## src/rtl/x_and_pipe_pkg.sv

```systemverilog
`default_nettype none
// ============================================================================
// Module   : x_and_pipe_pkg
// Purpose  : Shared constants and elaboration-time helpers for the pipelined
//            AND-reduction tree (stage count, index width, lanes per level,
//            legal parameter ranges).
// Ports    : none (package)
// Revision : 1.0 - initial release
// ============================================================================
package x_and_pipe_pkg;

  localparam int WIDTH_MIN = 2;
  localparam int WIDTH_MAX = 256;
  localparam int GROUP_MIN = 2;
  localparam int GROUP_MAX = 8;

  // Ceiling log2; clog2(1) = 0.
  function automatic int clog2(input int n);
    int r;
    r = 0;
    while ((1 << r) < n) r++;
    return r;
  endfunction

  // Number of lanes left after 'level' reduction levels.
  function automatic int lanes_after(input int width, input int group, input int level);
    int n;
    n = width;
    for (int s = 0; s < level; s++) n = (n + group - 1) / group;
    return n;
  endfunction

  // Number of registered levels needed to reduce 'width' lanes to one.
  function automatic int num_stages(input int width, input int group);
    int n;
    int s;
    n = width;
    s = 0;
    while (n > 1) begin
      n = (n + group - 1) / group;
      s++;
    end
    return s;
  endfunction

endpackage
`default_nettype wire

```

## src/rtl/x_and_pipe_stage.sv

```systemverilog
`default_nettype none
// ============================================================================
// Module   : x_and_pipe_stage
// Purpose  : One registered level of the AND-reduction tree. Each output lane
//            merges GROUP input lanes: all-ones flag is the AND of the group,
//            index is taken from the lowest-numbered lane holding a zero.
// Ports    : clk, rst_n (async, active low), ce (hold when low)
//            valid_in/valid_out - valid bit travelling beside the data
//            ones_in  [N_IN]    / ones_out [N_OUT]     - per-lane all-ones flag
//            idx_in   [N_IN*IDXW]/ idx_out [N_OUT*IDXW] - per-lane lowest-zero index
// Revision : 1.0 - initial release
// ============================================================================
module x_and_pipe_stage
  import x_and_pipe_pkg::*;
#(
  parameter int N_IN  = 32,
  parameter int GROUP = 4,
  parameter int IDXW  = 5
) (
  input  logic                                         clk,
  input  logic                                         rst_n,
  input  logic                                         ce,
  input  logic                                         valid_in,
  input  logic [N_IN-1:0]                              ones_in,
  input  logic [N_IN*IDXW-1:0]                         idx_in,
  output logic                                         valid_out,
  output logic [lanes_after(N_IN, GROUP, 1)-1:0]       ones_out,
  output logic [lanes_after(N_IN, GROUP, 1)*IDXW-1:0]  idx_out
);

  localparam int N_OUT = lanes_after(N_IN, GROUP, 1);
  localparam int N_PAD = N_OUT * GROUP;

  // Missing lanes of the last group are padded with "all ones" so they can
  // never win the lowest-zero selection.
  logic [N_PAD-1:0]      ones_pad;
  logic [N_PAD*IDXW-1:0] idx_pad;

  if (N_PAD > N_IN) begin : g_pad
    assign ones_pad = {{(N_PAD - N_IN){1'b1}}, ones_in};
    assign idx_pad  = {{((N_PAD - N_IN) * IDXW){1'b0}}, idx_in};
  end else begin : g_nopad
    assign ones_pad = ones_in;
    assign idx_pad  = idx_in;
  end

  logic [N_OUT-1:0]      ones_d;
  logic [N_OUT*IDXW-1:0] idx_d;

  // Scan each group from its highest lane down so the lowest zero lane is the
  // last one written and therefore wins.
  always_comb begin
    ones_d = '1;
    idx_d  = '0;
    for (int o = 0; o < N_OUT; o++) begin
      for (int g = GROUP - 1; g >= 0; g--) begin
        if (!ones_pad[o*GROUP + g]) begin
          ones_d[o]                = 1'b0;
          idx_d[o*IDXW +: IDXW]    = idx_pad[(o*GROUP + g)*IDXW +: IDXW];
        end
      end
    end
  end

  // Data loads on every enabled cycle regardless of valid; valid alone
  // qualifies the meaning of the word.
  always_ff @(posedge clk or negedge rst_n) begin
    if (!rst_n) begin
      valid_out <= 1'b0;
      ones_out  <= '0;
      idx_out   <= '0;
    end else if (ce) begin
      valid_out <= valid_in;
      ones_out  <= ones_d;
      idx_out   <= idx_d;
    end
  end

endmodule
`default_nettype wire

```

## src/rtl/x_and_pipe.sv

```systemverilog
`default_nettype none
// ============================================================================
// Module   : x_and_pipe
// Purpose  : Pipelined AND/NAND reduction of a WIDTH-bit word through a tree
//            of registered GROUP-input stages, also reporting the index of the
//            lowest zero bit and a pre-inversion all-ones flag.
// Ports    : CLK      - clock, rising edge
//            RST_N    - asynchronous active-low reset
//            CE       - clock enable, low freezes the whole pipeline
//            I        - input word, I_VALID qualifies it
//            O        - O_ALLONE xor INVERT
//            O_VALID  - outputs belong to a valid input word
//            O_IDX    - lowest zero bit index (0 when no zero bit)
//            O_ALLONE - every bit of the word was 1
// Revision : 1.0 - initial release
// ============================================================================
module x_and_pipe
  import x_and_pipe_pkg::*;
#(
  parameter int WIDTH  = 32,
  parameter int GROUP  = 4,
  parameter int INVERT = 0
) (
  input  logic                       CLK,
  input  logic                       RST_N,
  input  logic                       CE,
  input  logic [WIDTH-1:0]           I,
  input  logic                       I_VALID,
  output logic                       O,
  output logic                       O_VALID,
  output logic [clog2(WIDTH)-1:0]    O_IDX,
  output logic                       O_ALLONE
);

  localparam int STAGES = num_stages(WIDTH, GROUP);
  localparam int IDXW   = clog2(WIDTH);

  if (WIDTH < WIDTH_MIN || WIDTH > WIDTH_MAX) begin : g_bad_width
    $error("x_and_pipe: WIDTH %0d outside %0d..%0d", WIDTH, WIDTH_MIN, WIDTH_MAX);
  end
  if (GROUP < GROUP_MIN || GROUP > GROUP_MAX) begin : g_bad_group
    $error("x_and_pipe: GROUP %0d outside %0d..%0d", GROUP, GROUP_MIN, GROUP_MAX);
  end
  if (INVERT != 0 && INVERT != 1) begin : g_bad_invert
    $error("x_and_pipe: INVERT %0d must be 0 or 1", INVERT);
  end

  // Each level owns a WIDTH-lane slot in these flat chains; only the low
  // lanes_after(level) lanes are live, the rest are tied off.
  wire [(STAGES+1)*WIDTH-1:0]      ones_chain;
  wire [(STAGES+1)*WIDTH*IDXW-1:0] idx_chain;
  wire [STAGES:0]                  valid_chain;

  assign ones_chain[WIDTH-1:0] = I;
  assign valid_chain[0]        = I_VALID;

  // Level 0 lanes are single bits; their index is simply their bit position.
  for (genvar i = 0; i < WIDTH; i++) begin : g_lane0
    assign idx_chain[i*IDXW +: IDXW] = IDXW'(i);
  end

  for (genvar k = 0; k < STAGES; k++) begin : g_stage
    localparam int N_IN  = lanes_after(WIDTH, GROUP, k);
    localparam int N_OUT = lanes_after(WIDTH, GROUP, k + 1);

    x_and_pipe_stage #(
      .N_IN  (N_IN),
      .GROUP (GROUP),
      .IDXW  (IDXW)
    ) u_stage (
      .clk       (CLK),
      .rst_n     (RST_N),
      .ce        (CE),
      .valid_in  (valid_chain[k]),
      .ones_in   (ones_chain[k*WIDTH +: N_IN]),
      .idx_in    (idx_chain[k*WIDTH*IDXW +: N_IN*IDXW]),
      .valid_out (valid_chain[k+1]),
      .ones_out  (ones_chain[(k+1)*WIDTH +: N_OUT]),
      .idx_out   (idx_chain[(k+1)*WIDTH*IDXW +: N_OUT*IDXW])
    );

    if (N_OUT < WIDTH) begin : g_fill
      assign ones_chain[(k+1)*WIDTH + N_OUT +: WIDTH - N_OUT]               = '1;
      assign idx_chain[((k+1)*WIDTH + N_OUT)*IDXW +: (WIDTH - N_OUT)*IDXW]  = '0;
    end
  end

  // Tied-off lanes are never read by the tree; fold them here so they are
  // accounted for.
  wire unused_chain = ^{ones_chain, idx_chain};

  // Reset clears the final all-ones register, so O settles at INVERT.
  assign O_ALLONE = ones_chain[STAGES*WIDTH];
  assign O        = ones_chain[STAGES*WIDTH] ^ (INVERT != 0);
  assign O_IDX    = idx_chain[STAGES*WIDTH*IDXW +: IDXW];
  assign O_VALID  = valid_chain[STAGES];

endmodule
`default_nettype wire

```

## config.mk

```make
export PLATFORM = ihp-sg13g2
export DESIGN_NAME = x_and_pipe
export DESIGN_NICKNAME = d
export VERILOG_FILES = /design/src/rtl/x_and_pipe_pkg.sv /design/src/rtl/x_and_pipe_stage.sv /design/src/rtl/x_and_pipe.sv
export SDC_FILE = /design/constraint.sdc
export NUM_CORES = 1
export LEC_CHECK = 0
export BUFFER_PORTS_ARGS = -buffer_cell sg13g2_buf_2
export CAP_MARGIN = 5
export CORE_ASPECT_RATIO = 1.1
export CORE_UTILIZATION = 50
export DETAILED_ROUTE_END_ITERATION = 8
export HOLD_SLACK_MARGIN = 0.08
export PLACE_DENSITY = 0.74
export SYNTH_ARGS = -nofsm -noshare
export SYNTH_HDL_FRONTEND = slang
export SYNTH_HIERARCHICAL = 1
export SYNTH_SLANG_ARGS = --single-unit
```

## constraint.sdc

```tcl
create_clock -name CLK -period 0.8 [get_ports CLK]
set_input_delay 0.12 -clock CLK [delete_from_list [all_inputs] [get_ports CLK]]
set_output_delay 0.12 -clock CLK [all_outputs]
set_load 0.02 [all_outputs]
```

==> results.toml, run 1 <==
[timing]
hold_viol_final = 0
rsz0062_at_grt = "yes"
worst_pin_slew_ps = 195
final_max_slew_viol_count = 0
drv_fanout = 1
setup_viol = 0
fmaxAchievable_mhz = 1280
period_share_pct = 97.4
setup_slack_ps = 21.2
slew_headroom_pct = 92.2
min_period_ps = 779
finClkSkew_ps = 4.69

[setup_path]
cp_data_required_time_ps = 1010
end_kind = "register"
crit_fanout = 5
worstSetupStartpointType = "input pin"
timing.rr.start = "g_stage[0].u_stage/ones_out[2]"
arrival_ps = 990
path_cells = "dlygate4sd3_1, buf_2, nor2b_1, a221oi_1, o21ai_1"
critPathMaxStageDelay_ps = 350
critPathKind = "input pin to register"
cp_slowest_cell = "dlygate4sd3_1"
cp-startpoint = "I[10]"

[synth]
syn_inst = 474
synth_largest_area_cell = "dfrbpq_1"
synth_area_leaders = "dfrbpq_1 44%, nor2b_1 13%, o21ai_1 13%, a221oi_1 9.5%, a21oi_1 5.9%"
post_synth_num_cell_types = 21
ys_ff_latch = 69
netlist_area_mm2 = 0.00766
yosys.area.top_type_share_pct = 44.1
syn_avg_cell_area_um2 = 16.2
yosysWarnings = 6
yosysSeqAreaShare_pct = 44.1

[outcome]
status = "finished with violations"
violations = "max-fanout violations"

[floorplan]
dieWidth_um = 153
n_tap_cell = 0
die_height_um = 165
placementRows = 33
core_mm2 = 0.0147
io_pins = 44
dieArea_mm2 = 0.0252
start_util_pct = 52.2

[clocking]
cts-buffers-inserted = 17
htreeDepth = 4
insertion_delay_ps = 340
clkTransAtPathRegs_ps = 30
root_buffer = "buf_4"
clock-sinks = 69
clockBufferDepth = 2
cts_tree = "done"

[pwr]
power_leakage_uw = 0.334
total_power_uw = 9050
powerDensity_mw_per_mm2 = 864
ir_worst_vdd_v = 0.0178

[min_path]
min_from = "I[16]"
hold_path.class = "input pin to register"

[placed_design]
io_buffers = 43
dp_slack_ps = -14.6
gp_congestion = 0.492
dpl-instance-area_mm2 = 0.00943
place_inst = 706
dp_hpwl_mm = 11.2

[final_layout]
final_cell_count_no_fill = 765
antenna_cells = 0
layout_commonest_cell = "o21ai_1"
nNetsFinal = 792
syn_to_final_growth_pct = 36.8
final_cell_mix = "106 x o21ai_1, 101 x nor2b_1, 80 x tielo, 80 x tiehi, 63 x dfrbpq_1"
fin_area_mm2 = 0.0105
fill_cells = 687
final_layout_size_suffix_gt1_share_pct = 14.6

[global_route]
grt_max_degree = 17
grt_util_all_layers_pct = 8.23
grt_pass1_vias = 4059
antenna_found_initial = 0
grt_pass1_wl_mm = 24.2
gr-total-overflow = 0

[route]
metal3_length_mm = 5.75
drc = 0
dr.max_layer_used = "Metal4"
wl_mm = 14.5
antenna_left = 0
first_pass_iters = 4
vias = 4029
dr_wl_metal4_um = 601
wl_metal2_mm = 8.16
wl_per_cell_um = 19.0
drt_iter0_markers = 248
via_per_inst = 5.27

[run]
drv_cap = 0
## metal layers
metal | track usage (%) | up-vias
Metal5 | 0 | -
Metal4 | 0.243 | 0
Metal3 | 11.7 | 95
Metal2 | 22.6 | 1707
Metal1 | - | 2227
## report_power, final
| part | total [uW] | internal [uW] | switching, uW |
|---|---|---|---|
| sequential | 5280 | 5130 | 154 |
| combinational | 1250 | 663 | 587 |
| clock | 2510 | 1550 | 968 |
| total | 9050 | 7340 | 1710 |
## final cells by class
cell class | instances | area, um2 | share of cell area [%]
multi-input cells | 365 | 3860 | 36.8
flip-flops and latches | 69 | 3390 | 32.4
repair buffers | 122 | 1500 | 14.3
tie cells | 160 | 1160 | 11.1
clock buffers | 17 | 392 | 3.74
inverters | 21 | 114 | 1.09
clock inverters | 11 | 59.9 | 0.571
## worst max-delay path, delay by kind of cell
kind | cells | cell delay (ps)
buffers and inverters | 2 | 430
and+or+nand+nor | 1 | 190
AOI/OAI and AO/OA | 2 | 240
## flip-flops by register name (all words and copies together) (netlist names)
| name | count |
|---|---|
| g_stage.u_stage/idx_out | 55 |
| g_stage.u_stage/ones_out | 11 |
| g_stage.u_stage/valid_out | 3 |
## timing repair
action                                  4_1_cts  5_1_grt
hold buffers                                 29        0
gates resized for setup                       0       17
endpoints found under the setup margin        0       22
setup buffers                                 0        2
endpoints found under the hold margin        33        0
## logic make-up after synthesis
family                 after synthesis  synth area share, %
AO/OA/AOI/OAI                      206                 27.9
flip-flops                          69                 44.1
buffers and inverters               38                 5.61
other                                2                0.189
multiplexers                        18                 4.26
AND/OR/NAND/NOR                    141                 17.9
## worst paths after layout
check                      slack (ps)  depth (start not counted)                              to
hold / removal                     90                          4  g_stage[0].u_stage/idx_out[24]
setup reg to reg                   30                          3   g_stage[1].u_stage/idx_out[1]
setup / recovery                   20                          5  g_stage[0].u_stage/idx_out[11]
max in group asynchronous         110                          4   g_stage[0].u_stage/idx_out[8]
min in group asynchronous         390                          2  g_stage[0].u_stage/idx_out[30]
hold reg to reg                   320                          1   g_stage[2].u_stage/idx_out[2]
## cells in the mapped netlist
cell type / n
nor2b_1: 107
o21ai_1: 106
buf_1: 1
buf_8: 4
nor2b_2: 3
and2_2: 9
dfrbpq_1: 69
nand3_1: 1
tielo: 1
tiehi: 1
nand2b_1: 5
buf_16: 2
buf_2: 4
mux2_1: 18
buf_4: 6
nand2_2: 5
and4_1: 10
and2_1: 1
a221oi_1: 50
a21oi_1: 50
inv_1: 21
## per-stage QoR
step / TNS [ps] / utilization, % / hold slack [ps]
2_1_floorplan: 0 / - / 217
3_3_place_gp: 0 / 64.3 / 305
3_5_place_dp: -84.2 / 64.3 / 309
4_1_cts: 0 / 70.6 / 82.2
5_1_grt: -41.1 / 71.4 / 81.5
6_report: 0 / 71.4 / 90.9
(Power assumes the default switching activity.)
==> run 2: changes to the inputs <==
--- a/config.mk
+++ b/config.mk
@@ -8,7 +8,9 @@
 export BUFFER_PORTS_ARGS = -buffer_cell sg13g2_buf_2
 export CAP_MARGIN = 5
 export CORE_ASPECT_RATIO = 1.1
+export CORE_MARGIN = 25
 export CORE_UTILIZATION = 50
+export CTS_BUF_LIST = sg13g2_buf_8
 export DETAILED_ROUTE_END_ITERATION = 8
 export HOLD_SLACK_MARGIN = 0.08
 export PLACE_DENSITY = 0.74
==> results.toml, run 2 (same netlist as run 1, synthesis figures left out) <==
[placed_design]
gp_congestion = 0.503
dpl-instance-area_mm2 = 0.00944
io_buffers = 43
dp_hpwl_mm = 11.8
place_inst = 713
dp_slack_ps = -154

[timing]
min_period_ps = 752
final_max_slew_viol_count = 0
hold_viol_final = 0
drv_fanout = 1
setup_viol = 0
worst_pin_slew_ps = 202
slew_headroom_pct = 91.9
period_share_pct = 94.0
rsz0062_at_grt = "no"
fmaxAchievable_mhz = 1330
setup_slack_ps = 48.0
finClkSkew_ps = 3.73

[final_layout]
top_regs = "g_stage.u_stage/idx_out x55, g_stage.u_stage/ones_out x11, g_stage.u_stage/valid_out x3"
largest_reg_flops = 55
antenna_cells = 0
top_register = "g_stage.u_stage/idx_out"
final_layout_size_suffix_gt1_share_pct = 13.6
final_cell_count_no_fill = 741
syn_to_final_growth_pct = 29.3
fin_area_mm2 = 0.00991
nNetsFinal = 768
layout_commonest_cell = "nor2b_1"
final_cell_mix = "107 x nor2b_1, 106 x o21ai_1, 80 x tielo, 80 x tiehi, 67 x dfrbpq_1"

[setup_path]
cp_slowest_cell = "dfrbpq_1"
critPathMaxStageDelay_ps = 200
crit_family = "flip-flops"
end_kind = "register"
timing.rr.start = "g_stage[1].u_stage/ones_out[0]"
cp_data_required_time_ps = 910
path_cells = "buf_4, nand2_2, o21ai_1, mux2_1"
r2r_cells = 4
ff2ff_setup_slack_ps = 50
critPathKind = "register to register"
arrival_ps = 860
worstSetupStartpointType = "register"
crit_buf_inv = 1
crit_fanout = 8
r2r-end = "g_stage[2].u_stage/idx_out[1]"

[route]
wl_mm = 14.6
drt_iter0_markers = 230
first_pass_iters = 4
vias = 3941
antenna_left = 0
drc = 0
wl_per_cell_um = 19.7
via_per_inst = 5.32

[floorplan]
placementRows = 33
start_util_pct = 52.4
dieArea_mm2 = 0.0302
dieWidth_um = 168
core_mm2 = 0.0146
die_height_um = 180
io_pins = 44
n_tap_cell = 0

[outcome]
status = "finished with violations"
violations = "max-fanout violations"

[clocking]
clkTransAtPathRegs_ps = 30
insertion_delay_ps = 230
htreeDepth = 4
clockBufferDepth = 2
cts-buffers-inserted = 17
clock-sinks = 69
cts_tree = "done"
root_buffer = "buf_8"
post_cts.repair.setup_buffers = 0

[global_route]
grt_pass1_wl_mm = 23.6
grt_pass1_vias = 3920
grt_util_all_layers_pct = 6.71
antenna_found_initial = 0
grt_max_degree = 17
gr-total-overflow = 0

[pwr]
ir_worst_vdd_v = 0.0128
powerDensity_mw_per_mm2 = 905
power_leakage_uw = 0.345

[min_path]
min_from = "I_VALID"
hold_depth = 2
hold_path.class = "input pin to register"
hold-path-endpoint = "g_stage[0].u_stage/valid_out"

[run]
drv_cap = 0
run 2: what timing repair did:
action | in CTS | in global routing
hold buffers | 0 | 0
setup endpoints to repair | 0 | 3
gates resized for setup | 0 | 3
run 2: layout make-up:
class,count,area (um2)
clock inverter,11,59.9
timing repair buffer,98,949
inverter,21,114
sequential,69,3380
tie,160,1160
fill,747,4700
multi-input combinational,365,3840
clock buffer,17,401
run 2: report_power, final:
group	switching, uW	total, uW	internal (uW)
Sequential	148	5280	5130
Clock	978	2560	1580
Combinational	582	1120	540
Total	1710	8960	7250
run 2: through the flow:
stage | utilization, % | hold WS, ps | total power (uW) | setup TNS [ps]
CTS | 67.7 | 83.4 | 8980 | 0
finish | 67.8 | 94.7 | 8960 | 0
floorplan | - | 217 | 6000 | 0
global route | 67.8 | 86.9 | 9280 | 0
global placement | 64.5 | 289 | 6380 | -0.714
detailed placement | 64.6 | 312 | 6420 | -1600
run 2: worst max path at each step:
stage,from,to,slack [ps],cells past startpoint
6_report,g_stage[1].u_stage/ones_out[0],g_stage[2].u_stage/idx_out[1],50,4
5_1_grt,g_stage[1].u_stage/ones_out[0],g_stage[2].u_stage/idx_out[1],3,4
4_1_cts,g_stage[1].u_stage/ones_out[0],g_stage[2].u_stage/idx_out[1],40,4
3_5_place_dp,CE,g_stage[0].u_stage/idx_out[0],-150,7
3_3_place_gp,CE,g_stage[0].u_stage/idx_out[17],-0.7,5
2_1_floorplan,g_stage[1].u_stage/ones_out[0],g_stage[2].u_stage/idx_out[0],150,4
run 2: routing by layer:
metal   track usage [%]  share of wire [%]  wire, um
Metal4                0                1.6       236
Metal5                0                  0         0
Metal2             18.1                 58      8410
Metal3             9.79                 41      5950
